This run uses the ASAP7 PDK with modified .lib files. The gates' delay, capacitance and power values were changed, so the results differ from those of the original ASAP7. The other PDK files (.lef, .gds, wire RC) are unchanged.

`config.mk`:
```
export PLATFORM = asap7
export DESIGN_NAME = mx_rx_frame_buf
export DESIGN_NICKNAME = d
export VERILOG_FILES = /design/src/rtl/mx_rx_frame_buf.sv
export SDC_FILE = /design/constraint.sdc
export NUM_CORES = 2
export LEC_CHECK = 0
export BUFFER_PORTS_ARGS = -buffer_cell BUFx2_ASAP7_75t_R
export CAP_MARGIN = 20
export CORE_MARGIN = 1
export CORE_UTILIZATION = 34
export CORNER = WC
export CTS_CLUSTER_DIAMETER = 10
export DETAILED_ROUTE_END_ITERATION = 12
export GPL_TIMING_DRIVEN = 0
export PLACE_DENSITY_LB_ADDON = 0.12
export SYNTH_ARGS = -nofsm -noshare
export SYNTH_HDL_FRONTEND = slang
export SYNTH_SLANG_ARGS = --single-unit
export WC_NLDM_LIB_FILES = /design/modified/asap7sc7p5t_AO_RVT_SS_nldm_211120.lib /design/modified/asap7sc7p5t_INVBUF_RVT_SS_nldm_220122.lib /design/modified/asap7sc7p5t_OA_RVT_SS_nldm_211120.lib /design/modified/asap7sc7p5t_SIMPLE_RVT_SS_nldm_211120.lib /design/modified/asap7sc7p5t_SEQ_RVT_SS_nldm_220123.lib
```
`constraint.sdc`:
```
# times in ps, capacitances in fF
create_clock -name clk -period 930 [get_ports clk]
set_clock_uncertainty 5 [all_clocks]
set_input_delay 139.5 -clock clk [delete_from_list [all_inputs] [get_ports clk]]
set_output_delay 139.5 -clock clk [all_outputs]
set_load 1 [all_outputs]
```
`src/rtl/mx_rx_frame_buf.sv`:
```
// mx_rx_frame_buf: circular byte buffer for mx_rcvr frames; a frame is readable only after it ends cleanly.
// Ports: clk, reset (sync, active-high); cardet/write/data/error from mx_rcvr;
//        rrdy/rdata/rrd first-word-fall-through read port; frame_ok/frame_drop one-cycle pulses;
//        used = committed bytes not yet read.
// Optional: define MX_RX_STATS_EN to add saturating ok_cnt/drop_cnt frame counters.
module mx_rx_frame_buf #(
  parameter int DEPTH = 256,
  parameter int AW = $clog2(DEPTH)
) (
  input  logic          clk,
  input  logic          reset,
  input  logic          cardet,
  input  logic          write,
  input  logic [7:0]    data,
  input  logic          error,
  output logic          rrdy,
  output logic [7:0]    rdata,
  input  logic          rrd,
  output logic          frame_ok,
  output logic          frame_drop,
`ifdef MX_RX_STATS_EN
  output logic [15:0]   ok_cnt,
  output logic [15:0]   drop_cnt,
`endif
  output logic [AW:0]   used
);
  typedef enum logic [1:0] {IDLE, RECV, DROP} state_t;
  state_t r_state, w_state_nxt;
  logic [AW:0] r_wr_ptr, r_commit_ptr, r_rd_ptr, w_wr_nxt, w_commit_nxt;
  logic [7:0] r_mem [DEPTH];
  logic r_frame_ok, r_frame_drop, w_ok, w_drop, w_store, w_full, w_pop;
  // speculative occupancy includes the unread committed bytes, so a full buffer blocks the frame
  assign w_full = (r_wr_ptr - r_rd_ptr) == (AW+1)'(DEPTH);
  assign rrdy = r_rd_ptr != r_commit_ptr;
  assign rdata = r_mem[r_rd_ptr[AW-1:0]];
  assign used = r_commit_ptr - r_rd_ptr;
  assign w_pop = rrd && rrdy;
  assign frame_ok = r_frame_ok;
  assign frame_drop = r_frame_drop;
  always_comb begin
    w_state_nxt = r_state;
    w_wr_nxt = r_wr_ptr;
    w_commit_nxt = r_commit_ptr;
    w_store = 1'b0;
    w_ok = 1'b0;
    w_drop = 1'b0;
    case (r_state)
      IDLE: if (cardet) begin
        w_state_nxt = RECV;
        w_wr_nxt = r_commit_ptr;
      end
      RECV: if (error || (write && w_full)) begin
        w_state_nxt = DROP;
        w_wr_nxt = r_commit_ptr;
        w_drop = 1'b1;
      end else begin
        w_store = write;
        w_wr_nxt = write ? r_wr_ptr + (AW+1)'(1) : r_wr_ptr;
        // a byte written in the closing cycle still belongs to the frame
        if (!cardet) begin
          w_state_nxt = IDLE;
          w_ok = w_wr_nxt != r_commit_ptr;
          w_commit_nxt = w_wr_nxt;
        end
      end
      DROP: w_state_nxt = cardet ? DROP : IDLE;
      default: w_state_nxt = IDLE;
    endcase
  end
  always_ff @(posedge clk) begin
    if (reset) begin
      r_state <= IDLE;
      r_wr_ptr <= '0;
      r_commit_ptr <= '0;
      r_rd_ptr <= '0;
      r_frame_ok <= 1'b0;
      r_frame_drop <= 1'b0;
    end else begin
      r_state <= w_state_nxt;
      r_wr_ptr <= w_wr_nxt;
      r_commit_ptr <= w_commit_nxt;
      r_rd_ptr <= w_pop ? r_rd_ptr + (AW+1)'(1) : r_rd_ptr;
      r_frame_ok <= w_ok;
      r_frame_drop <= w_drop;
    end
  end
  always_ff @(posedge clk) begin
    if (w_store) r_mem[r_wr_ptr[AW-1:0]] <= data;
  end
`ifdef MX_RX_STATS_EN
  logic [15:0] r_ok_cnt, r_drop_cnt;
  always_ff @(posedge clk) begin
    if (reset) begin
      r_ok_cnt <= '0;
      r_drop_cnt <= '0;
    end else begin
      if (r_frame_ok && r_ok_cnt != 16'hFFFF) r_ok_cnt <= r_ok_cnt + 16'd1;
      if (r_frame_drop && r_drop_cnt != 16'hFFFF) r_drop_cnt <= r_drop_cnt + 16'd1;
    end
  end
  assign ok_cnt = r_ok_cnt;
  assign drop_cnt = r_drop_cnt;
`endif
endmodule

```
`asap7_excerpts/config.mk`:
```
# Some lines of asap7/config.mk
# The design's config.mk overrides what is set with ?=.
export DONT_USE_CELLS          = *x1p*_ASAP7* *xp*_ASAP7*
export DONT_USE_CELLS          += SDF* ICG*
export PLACE_DENSITY ?= 0.60
export MIN_ROUTING_LAYER       ?= M2
export MIN_CLK_ROUTING_LAYER   ?= M4
export MAX_ROUTING_LAYER       ?= M7
```
`asap7_excerpts/tech.lef`:
```
# Some lines of asap7/lef/asap7_tech_1x_201209.lef
LAYER M1
  TYPE ROUTING ;
  DIRECTION VERTICAL ;
  PITCH 0.036 ;
  WIDTH 0.018 ;
END M1
LAYER M2
  TYPE ROUTING ;
  DIRECTION HORIZONTAL ;
  WIDTH 0.018 ;
  PITCH 0.045 0.036 ;
END M2
LAYER M3
  TYPE ROUTING ;
  DIRECTION VERTICAL ;
  PITCH 0.036 ;
  WIDTH 0.018 ;
END M3
LAYER M4
  TYPE ROUTING ;
  DIRECTION HORIZONTAL ;
  PITCH 0.048 ;
  WIDTH 0.024 ;
END M4
LAYER M5
  TYPE ROUTING ;
  DIRECTION VERTICAL ;
  PITCH 0.048 ;
  WIDTH 0.024 ;
END M5
LAYER M6
  TYPE ROUTING ;
  DIRECTION HORIZONTAL ;
  PITCH 0.064 ;
  WIDTH 0.032 ;
END M6
LAYER M7
  TYPE ROUTING ;
  DIRECTION VERTICAL ;
  PITCH 0.064 ;
  WIDTH 0.032 ;
  TYPE ROUTING ;
  DIRECTION VERTICAL ;
END M7
# Some lines of asap7/lef/asap7sc7p5t_28_R_1x_220121a.lef
SITE asap7sc7p5t
  CLASS CORE ;
  SIZE 0.054 BY 0.270 ;
END asap7sc7p5t
```
`asap7_excerpts/setRC.tcl`:
```
# Some lines of asap7/setRC.tcl
# Resistance in kohm and capacitance in fF, per um of wire. Final timing uses extracted values instead.
set_layer_rc -layer M2 -resistance 4.62311E-02 -capacitance 1.84542E-01
set_layer_rc -layer M3 -resistance 3.63251E-02 -capacitance 1.53955E-01
set_layer_rc -layer M4 -resistance 2.03083E-02 -capacitance 1.89434E-01
set_layer_rc -layer M5 -resistance 1.93005E-02 -capacitance 1.71593E-01
set_layer_rc -layer M6 -resistance 1.18619E-02 -capacitance 1.76146E-01
set_layer_rc -layer M7 -resistance 1.25311E-02 -capacitance 1.47030E-01
set_wire_rc -signal -resistance 3.23151E-02 -capacitance 1.73323E-01
set_wire_rc -clock -resistance 5.13971E-02 -capacitance 1.44549E-01
```
`asap7_excerpts/modified/cells.lib`:
```
/* modified .lib (not the original values) */
/* An excerpt, not the whole library; the values are the modified ones that the flow read. Cells:
   for some kinds of gate, the type with the most total area after synthesis. Some cells of the
   worst setup path after synthesis are included. Some of that path's arcs have their delay table,
   with only the index points near the path's slews and loads. Where several tables fit an arc's
   edges, the slowest sets its delay; tables that set no delay on this path are left out. The other
   tables are samples, cut to their first index points. All files have the units and conditions of
   the first. Everything else is left out. */
/* /design/modified/asap7sc7p5t_AO_RVT_SS_nldm_211120.lib (modified) */
library (asap7sc7p5t_AO_RVT_SS_nldm_211120) {
  delay_model : table_lookup;
  capacitive_load_unit (1,ff);
  leakage_power_unit : "1pW";
  time_unit : "1ps";
  voltage_unit : "1V";
  nom_voltage : 0.63;
  lu_table_template (delay_template_7x7_x1) {
    variable_1 : input_net_transition;
    variable_2 : total_output_net_capacitance;
  }
  power_lut_template (power_template_7x7_x1) {
    variable_1 : input_transition_time;
    variable_2 : total_output_net_capacitance;
  }
  cell (AO21x1_ASAP7_75t_R) {
    area : 0.08748;
    leakage_power () {
      value : 702.051;
    }
    pin (Y) {
      direction : output;
      function : "(A1 * A2) + (B)";
      internal_power () {
        related_pin : "B";
        when : "(!A1 * !A2)";
        rise_power (power_template_7x7_x1) {
          index_1 ("5, 10, 20");
          index_2 ("0.72, 1.44, 2.88");
          values ( \
            "0.0899985, 0.0929508, 0.0952071", \
            "0.0873915, 0.0904581, 0.0929276", \
            "0.0825983, 0.0853117, 0.0883841" \
          );
        }
      }
    }
    pin (A1) {
      direction : input;
      capacitance : 0.653423;
      rise_capacitance : 0.653423;
      fall_capacitance : 0.643966;
    }
    pin (A2) {
      direction : input;
      capacitance : 0.67088;
      rise_capacitance : 0.670578;
      fall_capacitance : 0.67088;
    }
    pin (B) {
      direction : input;
      capacitance : 0.672009;
      rise_capacitance : 0.667183;
      fall_capacitance : 0.672009;
    }
  }
  cell (AOI211x1_ASAP7_75t_R) {
    area : 0.17496;
    pin (Y) {
      direction : output;
      function : "(!A1 * !B * !C) + (!A2 * !B * !C)";
      timing () {
        related_pin : "B";
        timing_sense : negative_unate;
        timing_type : combinational;
        when : "(!A1 * A2 * !C)";
        cell_fall (delay_template_7x7_x1) {
          index_1 ("20, 40, 80");
          index_2 ("0.72, 1.44");
          values ( \
            "21.1695, 25.8209", \
            "28.9565, 35.0761", \
            "40.025, 48.2769" \
          );
        }
      }
    }
    pin (A1) {
      direction : input;
      capacitance : 0.966128;
      rise_capacitance : 0.96283;
      fall_capacitance : 0.966128;
    }
    pin (A2) {
      direction : input;
      capacitance : 1.07043;
      rise_capacitance : 1.05837;
      fall_capacitance : 1.07043;
    }
    pin (B) {
      direction : input;
      capacitance : 1.04155;
      rise_capacitance : 1.03046;
      fall_capacitance : 1.04155;
    }
    pin (C) {
      direction : input;
      capacitance : 1.1486;
      rise_capacitance : 1.1486;
      fall_capacitance : 1.14498;
    }
  }
}
/* /design/modified/asap7sc7p5t_INVBUF_RVT_SS_nldm_220122.lib (modified) */
library (asap7sc7p5t_INVBUF_RVT_SS_nldm_211120) {
  lu_table_template (delay_template_7x7_x1) {
    variable_1 : input_net_transition;
    variable_2 : total_output_net_capacitance;
  }
  cell (BUFx2_ASAP7_75t_R) {
    area : 0.0729;
    leakage_power () {
      value : 961.809;
    }
    pin (Y) {
      direction : output;
      function : "A";
      timing () {
        related_pin : "A";
        timing_sense : positive_unate;
        timing_type : combinational;
        cell_rise (delay_template_7x7_x1) {
          index_1 ("10, 20, 40, 80");
          index_2 ("1.44, 2.88, 5.76, 11.52");
          values ( \
            "21.0434, 25.3005, 32.9494, 47.9604", \
            "23.9176, 28.1363, 35.8719, 50.824", \
            "29.3616, 33.5967, 41.3395, 56.2245", \
            "37.5148, 41.8692, 49.7134, 64.7034" \
          );
        }
      }
    }
    pin (A) {
      direction : input;
      capacitance : 0.42546;
      rise_capacitance : 0.42546;
      fall_capacitance : 0.425355;
    }
  }
  cell (INVx1_ASAP7_75t_R) {
    area : 0.04374;
    leakage_power () {
      value : 254.577;
    }
    pin (Y) {
      direction : output;
      function : "!A";
      timing () {
        related_pin : "A";
        timing_sense : negative_unate;
        timing_type : combinational;
        cell_rise (delay_template_7x7_x1) {
          index_1 ("5, 10");
          index_2 ("0.72, 1.44");
          values ( \
            "13.3143, 19.5952", \
            "15.6854, 22.0096" \
          );
        }
      }
    }
    pin (A) {
      direction : input;
      capacitance : 0.694519;
      rise_capacitance : 0.694519;
      fall_capacitance : 0.693734;
    }
  }
}
/* /design/modified/asap7sc7p5t_OA_RVT_SS_nldm_211120.lib (modified) */
library (asap7sc7p5t_OA_RVT_SS_nldm_211120) {
  lu_table_template (delay_template_7x7_x1) {
    variable_1 : input_net_transition;
    variable_2 : total_output_net_capacitance;
  }
  cell (OA211x2_ASAP7_75t_R) {
    area : 0.11664;
    leakage_power () {
      value : 1369.28;
    }
    pin (Y) {
      direction : output;
      function : "(A1 * B * C) + (A2 * B * C)";
      timing () {
        related_pin : "C";
        timing_sense : positive_unate;
        timing_type : combinational;
        when : "(A1 * A2 * B)";
        cell_fall (delay_template_7x7_x1) {
          index_1 ("5, 10, 20, 40");
          index_2 ("1.44, 2.88, 5.76");
          values ( \
            "60.8384, 67.7842, 78.6286", \
            "62.5781, 69.488, 80.3272", \
            "66.2814, 73.2027, 83.9885", \
            "74.4465, 81.3289, 92.1646" \
          );
        }
      }
    }
    pin (A1) {
      direction : input;
      capacitance : 0.411791;
      rise_capacitance : 0.409549;
      fall_capacitance : 0.411791;
    }
    pin (A2) {
      direction : input;
      capacitance : 0.438077;
      rise_capacitance : 0.438077;
      fall_capacitance : 0.437667;
    }
    pin (B) {
      direction : input;
      capacitance : 0.332097;
      rise_capacitance : 0.332097;
      fall_capacitance : 0.327541;
    }
    pin (C) {
      direction : input;
      capacitance : 0.341392;
      rise_capacitance : 0.341392;
      fall_capacitance : 0.335125;
    }
  }
}
/* /design/modified/asap7sc7p5t_SIMPLE_RVT_SS_nldm_211120.lib (modified) */
library (asap7sc7p5t_SIMPLE_RVT_SS_nldm_211120) {
  lu_table_template (delay_template_7x7_x1) {
    variable_1 : input_net_transition;
    variable_2 : total_output_net_capacitance;
  }
  power_lut_template (power_template_7x7_x1) {
    variable_1 : input_transition_time;
    variable_2 : total_output_net_capacitance;
  }
  cell (AND3x1_ASAP7_75t_R) {
    area : 0.08748;
    leakage_power () {
      value : 572.964;
    }
    pin (Y) {
      direction : output;
      function : "(A * B * C)";
      timing () {
        related_pin : "B";
        timing_sense : positive_unate;
        timing_type : combinational;
        cell_rise (delay_template_7x7_x1) {
          index_1 ("20, 40");
          index_2 ("0.72, 1.44, 2.88");
          values ( \
            "41.0975, 47.5597, 58.8401", \
            "46.2871, 52.7142, 63.9767" \
          );
        }
      }
      internal_power () {
        related_pin : "C";
        rise_power (power_template_7x7_x1) {
          index_1 ("5, 10");
          index_2 ("0.72, 1.44, 2.88");
          values ( \
            "0.0541166, 0.0561276, 0.0581953", \
            "0.0528251, 0.0547914, 0.0568571" \
          );
        }
      }
    }
    pin (A) {
      direction : input;
      capacitance : 0.641942;
      rise_capacitance : 0.640044;
      fall_capacitance : 0.641942;
    }
    pin (B) {
      direction : input;
      capacitance : 0.598026;
      rise_capacitance : 0.598026;
      fall_capacitance : 0.587321;
    }
    pin (C) {
      direction : input;
      capacitance : 0.597101;
      rise_capacitance : 0.597101;
      fall_capacitance : 0.584328;
    }
  }
  cell (MAJx2_ASAP7_75t_R) {
    area : 0.13122;
    leakage_power () {
      value : 1345.33;
    }
    pin (Y) {
      direction : output;
      function : "(A * B) + (A * C) + (B * C)";
      timing () {
        related_pin : "A";
        timing_sense : positive_unate;
        timing_type : combinational;
        cell_rise (delay_template_7x7_x1) {
          index_1 ("5, 10, 20");
          index_2 ("1.44, 2.88");
          values ( \
            "25.6851, 30.4556", \
            "26.9207, 31.6779", \
            "29.5103, 34.2571" \
          );
        }
      }
    }
    pin (A) {
      direction : input;
      capacitance : 0.661497;
      rise_capacitance : 0.661157;
      fall_capacitance : 0.661497;
    }
    pin (B) {
      direction : input;
      capacitance : 1.24501;
      rise_capacitance : 1.23502;
      fall_capacitance : 1.24501;
    }
    pin (C) {
      direction : input;
      capacitance : 1.05032;
      rise_capacitance : 1.05032;
      fall_capacitance : 1.04829;
    }
  }
  cell (NAND2x1_ASAP7_75t_R) {
    area : 0.08748;
    leakage_power () {
      value : 795.522;
    }
    pin (Y) {
      direction : output;
      function : "(!A) + (!B)";
      timing () {
        related_pin : "B";
        timing_sense : negative_unate;
        timing_type : combinational;
        cell_fall (delay_template_7x7_x1) {
          index_1 ("10, 20, 40");
          index_2 ("0.72, 1.44");
          values ( \
            "13.9047, 18.0904", \
            "17.748, 22.5176", \
            "22.9089, 29.4585" \
          );
        }
      }
    }
    pin (A) {
      direction : input;
      capacitance : 1.02664;
      rise_capacitance : 1.02664;
      fall_capacitance : 0.990586;
    }
    pin (B) {
      direction : input;
      capacitance : 1.02613;
      rise_capacitance : 1.02603;
      fall_capacitance : 1.02613;
    }
  }
  cell (NOR2x1_ASAP7_75t_R) {
    area : 0.08748;
    leakage_power () {
      value : 743.892;
    }
    pin (Y) {
      direction : output;
      function : "(!A * !B)";
      timing () {
        related_pin : "A";
        timing_sense : negative_unate;
        timing_type : combinational;
        cell_rise (delay_template_7x7_x1) {
          index_1 ("5, 10, 20");
          index_2 ("0.72, 1.44, 2.88");
          values ( \
            "12.4108, 16.5494, 24.7362", \
            "13.8634, 18.0326, 26.2531", \
            "16.378, 20.5784, 28.8489" \
          );
        }
      }
    }
    pin (A) {
      direction : input;
      capacitance : 0.987215;
      rise_capacitance : 0.958747;
      fall_capacitance : 0.987215;
    }
    pin (B) {
      direction : input;
      capacitance : 1.00344;
      rise_capacitance : 1.00344;
      fall_capacitance : 1.00163;
    }
  }
  cell (OR3x1_ASAP7_75t_R) {
    area : 0.08748;
    leakage_power () {
      value : 949.375;
    }
    pin (Y) {
      direction : output;
      function : "(A) + (B) + (C)";
      timing () {
        related_pin : "B";
        timing_sense : positive_unate;
        timing_type : combinational;
        cell_fall (delay_template_7x7_x1) {
          index_1 ("20, 40");
          index_2 ("0.72, 1.44");
          values ( \
            "44.2508, 49.6052", \
            "48.4726, 53.8412" \
          );
        }
      }
    }
    pin (A) {
      direction : input;
      capacitance : 0.516228;
      rise_capacitance : 0.516228;
      fall_capacitance : 0.515533;
    }
    pin (B) {
      direction : input;
      capacitance : 0.480249;
      rise_capacitance : 0.47405;
      fall_capacitance : 0.480249;
    }
    pin (C) {
      direction : input;
      capacitance : 0.480739;
      rise_capacitance : 0.472341;
      fall_capacitance : 0.480739;
    }
  }
  cell (XNOR2x2_ASAP7_75t_R) {
    area : 0.16038;
    leakage_power () {
      value : 1180.79;
    }
    pin (Y) {
      direction : output;
      function : "(A * B) + (!A * !B)";
      timing () {
        related_pin : "A";
        timing_sense : positive_unate;
        timing_type : combinational;
        when : "B";
        cell_rise (delay_template_7x7_x1) {
          index_1 ("5, 10, 20");
          index_2 ("1.44, 2.88");
          values ( \
            "38.3488, 45.4261", \
            "39.9403, 47.0201", \
            "43.077, 50.1439" \
          );
        }
      }
    }
    pin (A) {
      direction : input;
      capacitance : 0.80295;
      rise_capacitance : 0.802226;
      fall_capacitance : 0.80295;
    }
    pin (B) {
      direction : input;
      capacitance : 0.764324;
      rise_capacitance : 0.764324;
      fall_capacitance : 0.688547;
    }
  }
}
/* /design/modified/asap7sc7p5t_SEQ_RVT_SS_nldm_220123.lib (modified) */
library (asap7sc7p5t_SEQ_RVT_SS_nldm_220123) {
  lu_table_template (delay_template_7x7) {
    variable_1 : input_net_transition;
    variable_2 : total_output_net_capacitance;
  }
  power_lut_template (passive_power_template_7x1) {
    variable_1 : input_transition_time;
  }
  cell (DFFHQNx1_ASAP7_75t_R) {
    area : 0.2916;
    leakage_power () {
      value : 2266.73;
    }
    pin (QN) {
      direction : output;
      function : "IQN";
      timing () {
        related_pin : "CLK";
        timing_sense : non_unate;
        timing_type : rising_edge;
        cell_rise (delay_template_7x7) {
          index_1 ("5, 10, 20");
          index_2 ("0.72, 1.44");
          values ( \
            "81.2943, 90.3109", \
            "83.4266, 92.4371", \
            "87.7692, 96.7739" \
          );
        }
      }
    }
    pin (CLK) {
      direction : input;
      capacitance : 0.451104;
      rise_capacitance : 0.451033;
      fall_capacitance : 0.451104;
      internal_power () {
        when : "(!D * !QN)";
        fall_power (passive_power_template_7x1) {
          index_1 ("5, 10, 20");
          values ( \
            "0.324937, 0.323423, 0.320473" \
          );
        }
      }
    }
    pin (D) {
      direction : input;
      capacitance : 0.529973;
      rise_capacitance : 0.529973;
      fall_capacitance : 0.523844;
    }
    ff (IQN,IQNN) {
      clocked_on : "CLK";
      next_state : "!D";
    }
  }
}
```
(results with the modified .lib)
* Word-level counts from Yosys, hierarchy flattened
Memory sizes are Yosys's and may differ from the RTL's. A register that Yosys moved wholly into a read port is not among the register bits.
Cells that the tools add are included.
W data, S select, Z words.
** Storage, ports and cells
- Flip-flop bits (word level) :: 31
- Memory bits (writable) :: 2048
- Logic and storage cells :: 47
- Memories :: 1
** Cells by class
- Add/sub/neg operators :: 4
- Equality and inequality tests :: 7
- Muxes and demuxes :: 16
- Bitwise logic cells :: 3
- Reductions and logical operators :: 10
** Memory list
- r_mem :: depth 256, bits a word 8, rd ports 1, clocked after Yosys merged registers in 1, wr ports 1, RTL line 30 : logic [7:0] r_mem [DEPTH];
** Operators with widths (number)
- $mux W9 :: 3
- $add A9 B1 Y9 const B :: 2
- $ne A9 B9 Y1 :: 2
- $pmux W9 S2 :: 1
- $sub A9 B9 Y9 :: 2
- $mux W8 :: 2
- $eq A9 B9 Y1 const B :: 1
- $mux W2 :: 4
- $pmux W2 S3 :: 1
- $mux W1 :: 5
- $reduce_and A2 Y1 :: 2
- $reduce_or A4 Y1 :: 1
- $ne A3 B3 Y1 const B :: 1
- $not A1 Y1 :: 3
- $reduce_and A3 Y1 :: 1
- $eq A2 B1 Y1 const B :: 1
- $eq A2 B2 Y1 const B :: 1
- $logic_and A1 B1 Y1 :: 2
- $logic_not A2 Y1 :: 1
- $ne A2 B2 Y1 const B :: 1
- $reduce_bool A2 Y1 :: 1
- $reduce_or A2 Y1 :: 1
- $logic_or A1 B1 Y1 :: 1

* Longest topological paths before layout
- Word-level depth :: 8
- Depth in mapped cells :: 15
- Gate-level depth less buffers :: 12

* Least setup slack after synthesis
OpenSTA, ideal clock, no wires.
- Kind :: register to output
- Start :: reg (tool-made name)
- End :: out rdata[1]
- Arrival time :: 676.0 ps
- Required time :: 785.5 ps
- Setup slack :: 109.5 ps
- Stages on the path, launching flop included :: 16
- Path buffers :: 7
- Path through :: DFFHQNx1 BUFx2 BUFx2 BUFx2 BUFx2 BUFx2 BUFx3 NAND2x1 OA211x2 OAI21x1 AND3x1 AOI211x1 OR3x1 AO21x1 OA211x2 BUFx2
** RTL lines
- to (decl) :: RTL line 17 : output logic [7:0] rdata,

* Cells and area after synthesis, for the excerpt's cell types
** Cells by type
- DFFHQNx1 :: number 2087, area of all instances 608.569 sq um
- AO21x1 :: number 1817, area of all instances 158.951 sq um
- AND3x1 :: number 1547, area of all instances 135.332 sq um
- OA211x2 :: number 768, area of all instances 89.580 sq um
- NAND2x1 :: number 874, area of all instances 76.458 sq um
- INVx1 :: number 1663, area of all instances 72.740 sq um
- BUFx2 :: number 948, area of all instances 69.109 sq um
- OR3x1 :: number 212, area of all instances 18.546 sq um
- NOR2x1 :: number 170, area of all instances 14.872 sq um
- XNOR2x2 :: number 18, area of all instances 2.887 sq um
- AOI211x1 :: number 6, area of all instances 1.050 sq um
- MAJx2 :: number 8, area of all instances 1.050 sq um
- other types (39) :: number 2727, area of all instances 298.861 sq um
- total :: number 12845, area of all instances 1548.002 sq um

* Slew, load and delay along the worst setup path after synthesis
OpenSTA, ideal clock, no wires.
** Start of the path
- Kind :: register to output
- Launch clock arrival :: 0.0 ps
** Arc by arc
- DFFHQNx1 :: arc CLK to QN, edge in and out rise to rise, input transition 0.0 ps, load 0.43 fF, cell delay 75.5 ps
- BUFx2 :: arc A to Y, edge in and out rise to rise, input transition 27.8 ps, load 3.85 fF, cell delay 32.9 ps
- BUFx2 :: arc A to Y, edge in and out rise to rise, input transition 26.6 ps, load 6.80 fF, cell delay 40.4 ps
- BUFx2 :: arc A to Y, edge in and out rise to rise, input transition 42.9 ps, load 8.14 fF, cell delay 48.1 ps
- BUFx2 :: arc A to Y, edge in and out rise to rise, input transition 50.5 ps, load 6.69 fF, cell delay 46.0 ps
- BUFx2 :: arc A to Y, edge in and out rise to rise, input transition 42.6 ps, load 7.99 fF, cell delay 47.7 ps
- BUFx3 :: arc A to Y, edge in and out rise to rise, input transition 49.7 ps, load 8.89 fF, cell delay 42.9 ps
- NAND2x1 :: arc B to Y, edge in and out rise to fall, input transition 38.8 ps, load 0.34 fF, cell delay 19.1 ps
- OA211x2 :: arc C to Y, edge in and out fall to fall, input transition 20.3 ps, load 0.79 fF, cell delay 63.3 ps
- OAI21x1 :: arc A2 to Y, edge in and out fall to rise, input transition 23.3 ps, load 0.60 fF, cell delay 20.7 ps
- AND3x1 :: arc B to Y, edge in and out rise to rise, input transition 26.1 ps, load 1.03 fF, cell delay 45.5 ps
- AOI211x1 :: arc B to Y, edge in and out rise to fall, input transition 27.3 ps, load 0.48 fF, cell delay 22.3 ps
- OR3x1 :: arc B to Y, edge in and out fall to fall, input transition 37.0 ps, load 0.64 fF, cell delay 47.3 ps
- AO21x1 :: arc A1 to Y, edge in and out fall to fall, input transition 17.7 ps, load 0.34 fF, cell delay 39.4 ps
- OA211x2 :: arc C to Y, edge in and out fall to fall, input transition 14.9 ps, load 0.43 fF, cell delay 59.5 ps
- BUFx2 :: arc A to Y, edge in and out fall to fall, input transition 21.2 ps, load 1.00 fF, cell delay 25.6 ps
** At the end point
- Arrival time :: 676.0 ps
- Required time :: 785.5 ps
- Setup slack :: 109.5 ps

(results with the modified .lib)
==> results.cfg <==
[timing]
fin_ws_ps = -270
maxSlewHeadroom_pct = -16.7
rsz0062_at_grt = true
timing.final.crit_share_pct = 129
fmax_ghz = 0.833
setup_violations = 8
min_period_ps = 1200
worstMarginPinSlew_ps = 373
slew_violations = 18
hold_viol_final = 0

[global_route]
grt_max_degree = 20
first_global_vias = 111000
overflow = 0
grt_pass1_wl_um = 124000
grt_use_total_pct = 24.7

[synth]
synth_top_flop_cell = DFFHQNx1
synth.largest_area_cell = DFFHQNx1
yosys.cell_count.top_type = DFFHQNx1
synth.top_cells.by_area = DFFHQNx1 (39%), AO21x1 (10%), AND3x1 (8.7%)
synthesis.area_um2 = 1550
synth_common_cells = DFFHQNx1 (2087), AO21x1 (1817), INVx1 (1663), AND3x1 (1547), BUFx2 (948)
ys_warn_count = 1
async_flop_share_pct = 0
synth_seq_cells = 2087
ys_seq_area_share_pct = 39.3
synth_nets = 12900
ys_types = 51
postSynthAreaPerCell_um2 = 0.121
synth_cells = 12800
yosysTopAreaCellShare_pct = 39.3

[layout]
drive_above_1_share_pct = 32.2
diodes = 0
final_core_util_pct = 38.1
nFillCells = 22100
fin_area_um2 = 1730
area_growth_pct = 11.5
nNetsFinal = 13300

[detailed_routing]
drt-total-wl_um = 105000
wl_m2_um = 29000
first_pass_iters = 6
m3_wirelength_um = 41700
antenna_left = 0
wl_m4_um = 22600
viasPerCell = 11.1
wl_per_cell_um = 7.43
vias = 157000
drc_errors = 0
highest_layer = M7
drtIter0Drc = 4736

[pwr]
leakage_nw = 15000
p_per_area_nw_per_um2 = 2810
vdd_drop_max_uv = 1520
p_total_mw = 4.85

[clocking]
clockBufferDepth = 4
clk_latency_ps = 137
cts_tree = done
root_buffer = BUFx16f
cts_max_level = 4
cts_sinks = 2087
cts.clk_slew.worst_paths_ps = 16
cts_made_buffers = 159

[placed_design]
place.gp.congestion = 0.783
dp_slack_ps = -488
hpwlAfterDp_um = 71300
numPortBuffers = 25
dpl_cell_area_um2 = 1570

[worst_setup_path]
arrival_ps = 1056
crit_path_end_kind = output pin
cp_num_buf_inv = 6
cp.required_ps = 786
worstPathCellList = BUFx6f -> BUFx2 -> BUFx2 -> BUFx2 -> BUFx2 -> OA211x2 -> AOI211x1 -> NOR2x1 -> OA221x2 -> BUFx3
crit_family = buffers and inverters
startpoint_type = register
cp_slowest_cell = OA211x2
path_max_fanout = 10
crit_top_cell = BUFx2
critPathKind = register to output pin
crit_path_max_incr_delay_ps = 115

[worst_hold_path]
hold_path.class = primary input to register

[floorplanning]
initial_core_util_pct = 34.1
die_h_um = 69.5
core_area_um2 = 4530
io_pins = 34
rows = 249
die_w_um = 69.5
design.die.area_um2 = 4830

[status]
status = finished with violations
violations = max-slew violations, negative setup slack

[job]
cap_violations = 0
-- cells by family (layout without fill, tap and decap cells) --
logic type / Yosys count / after routing / synth area share, %
compound gates: 4246 / 4246 / 27.7
xor+xnor: 37 / 37 / 0.385
simple gates: 3571 / 3571 / 21.3
fa+ha+maj: 12 / 12 / 0.121
buf+inv: 2892 / 3434 / 11.2
flops: 2087 / 2087 / 39.3
-- placed cells by master (no fill, tap or decap), types with 7 or more instances in the layout --
cell,Yosys,final
DFFHQNx1,2087,2086
AO21x1,1817,1806
INVx1,1663,1655
AND3x1,1547,1546
NAND2x1,874,866
OA211x2,768,768
AO21x2,640,651
BUFx2,948,581
OA21x2,512,512
BUFx3,168,379
AOI21x1,353,353
AND2x2,271,268
BUFx6f,48,228
OR3x1,212,211
NAND2x2,178,186
BUFx12f,19,174
NOR2x1,170,169
BUFx24,0,148
OR4x1,128,128
BUFx4f,35,95
OAI21x1,69,69
AO221x1,56,55
OR2x2,45,45
AND4x1,42,42
AND2x4,38,41
AND5x1,41,41
BUFx10,0,40
BUFx4,1,39
INVx2,6,33
OR5x1,20,20
BUFx16f,0,19
XNOR2x2,18,18
XOR2x2,17,17
INVx3,0,9
MAJx2,8,8
INVx4,2,7
-- through the flow --
step / hold slack, ps / instances / setup TNS [ps]
after global placement: 111 / 13600 / -4780
after CTS: 16.1 / 14000 / -1801
after floorplan: 108 / 12800 / 0
final: 42.6 / 14100 / -1955
after detailed placement: 116 / 13600 / -4203
after global routing: 33.5 / 14100 / -1743
-- metal layers --
metal / up-vias / track usage [%]
M1: 44100 / -
M2: 85200 / 44.9
M3: 21400 / 42.5
M4: 5079 / 22.1
M5: 747 / 14.0
M6: 51 / 0.617
M7: - / 0.0353
-- flip-flops by register name (all words and copies together), names as in the netlist, named ones only --
signal        cells
r_rd_ptr          9
r_commit_ptr      9
r_mem          2048
r_wr_ptr          9
frame_ok          1
frame_drop        1
r_state           2
-- final cells by class --
| type | count | area [um^2] | share of cell area [%] |
|---|---|---|---|
| multi-input cells | 7866 | 767 | 44.4 |
| flip-flops and latches | 2087 | 609 | 35.2 |
| plain buffers | 1216 | 140 | 8.13 |
| clock buffers | 231 | 79.9 | 4.63 |
| inverters | 1671 | 73.6 | 4.26 |
| repair buffers | 265 | 29.5 | 1.71 |
| well taps | 749 | 21.8 | 1.26 |
| clock inverters | 51 | 5.98 | 0.346 |
-- worst min-delay path, stage by stage --
cell	delay [ps]
BUFx2	26
OR4x1	28
OAI21x1	12
-- path summary, 6_finish.rpt --
kind | to | depth (start not counted) | start | slack [ps]
setup / recovery | rdata[3] | 10 | register | -270
hold / removal | r_commit_ptr[4] | 3 | cardet | 43
setup reg to reg | r_mem[231][2] | 12 | r_wr_ptr[2] | 7
hold reg to reg | frame_drop | 1 | r_state[1] | 118
-- power by group --
part	switching, mW	internal (mW)
Clock	0.893	1.50
Sequential	0.0165	1.54
Combinational	0.548	0.329
Total	1.46	3.37
-- what timing repair did --
action                                  in CTS  in global routing
pin swaps                                  113                139
setup buffers                              140                 92
endpoints found under the setup margin     129                 68
gates resized for setup                   1619                236
gates cloned                                 1                  2
hold buffers                                 0                  0
Note: power is estimated with default switching activity, not from simulation.
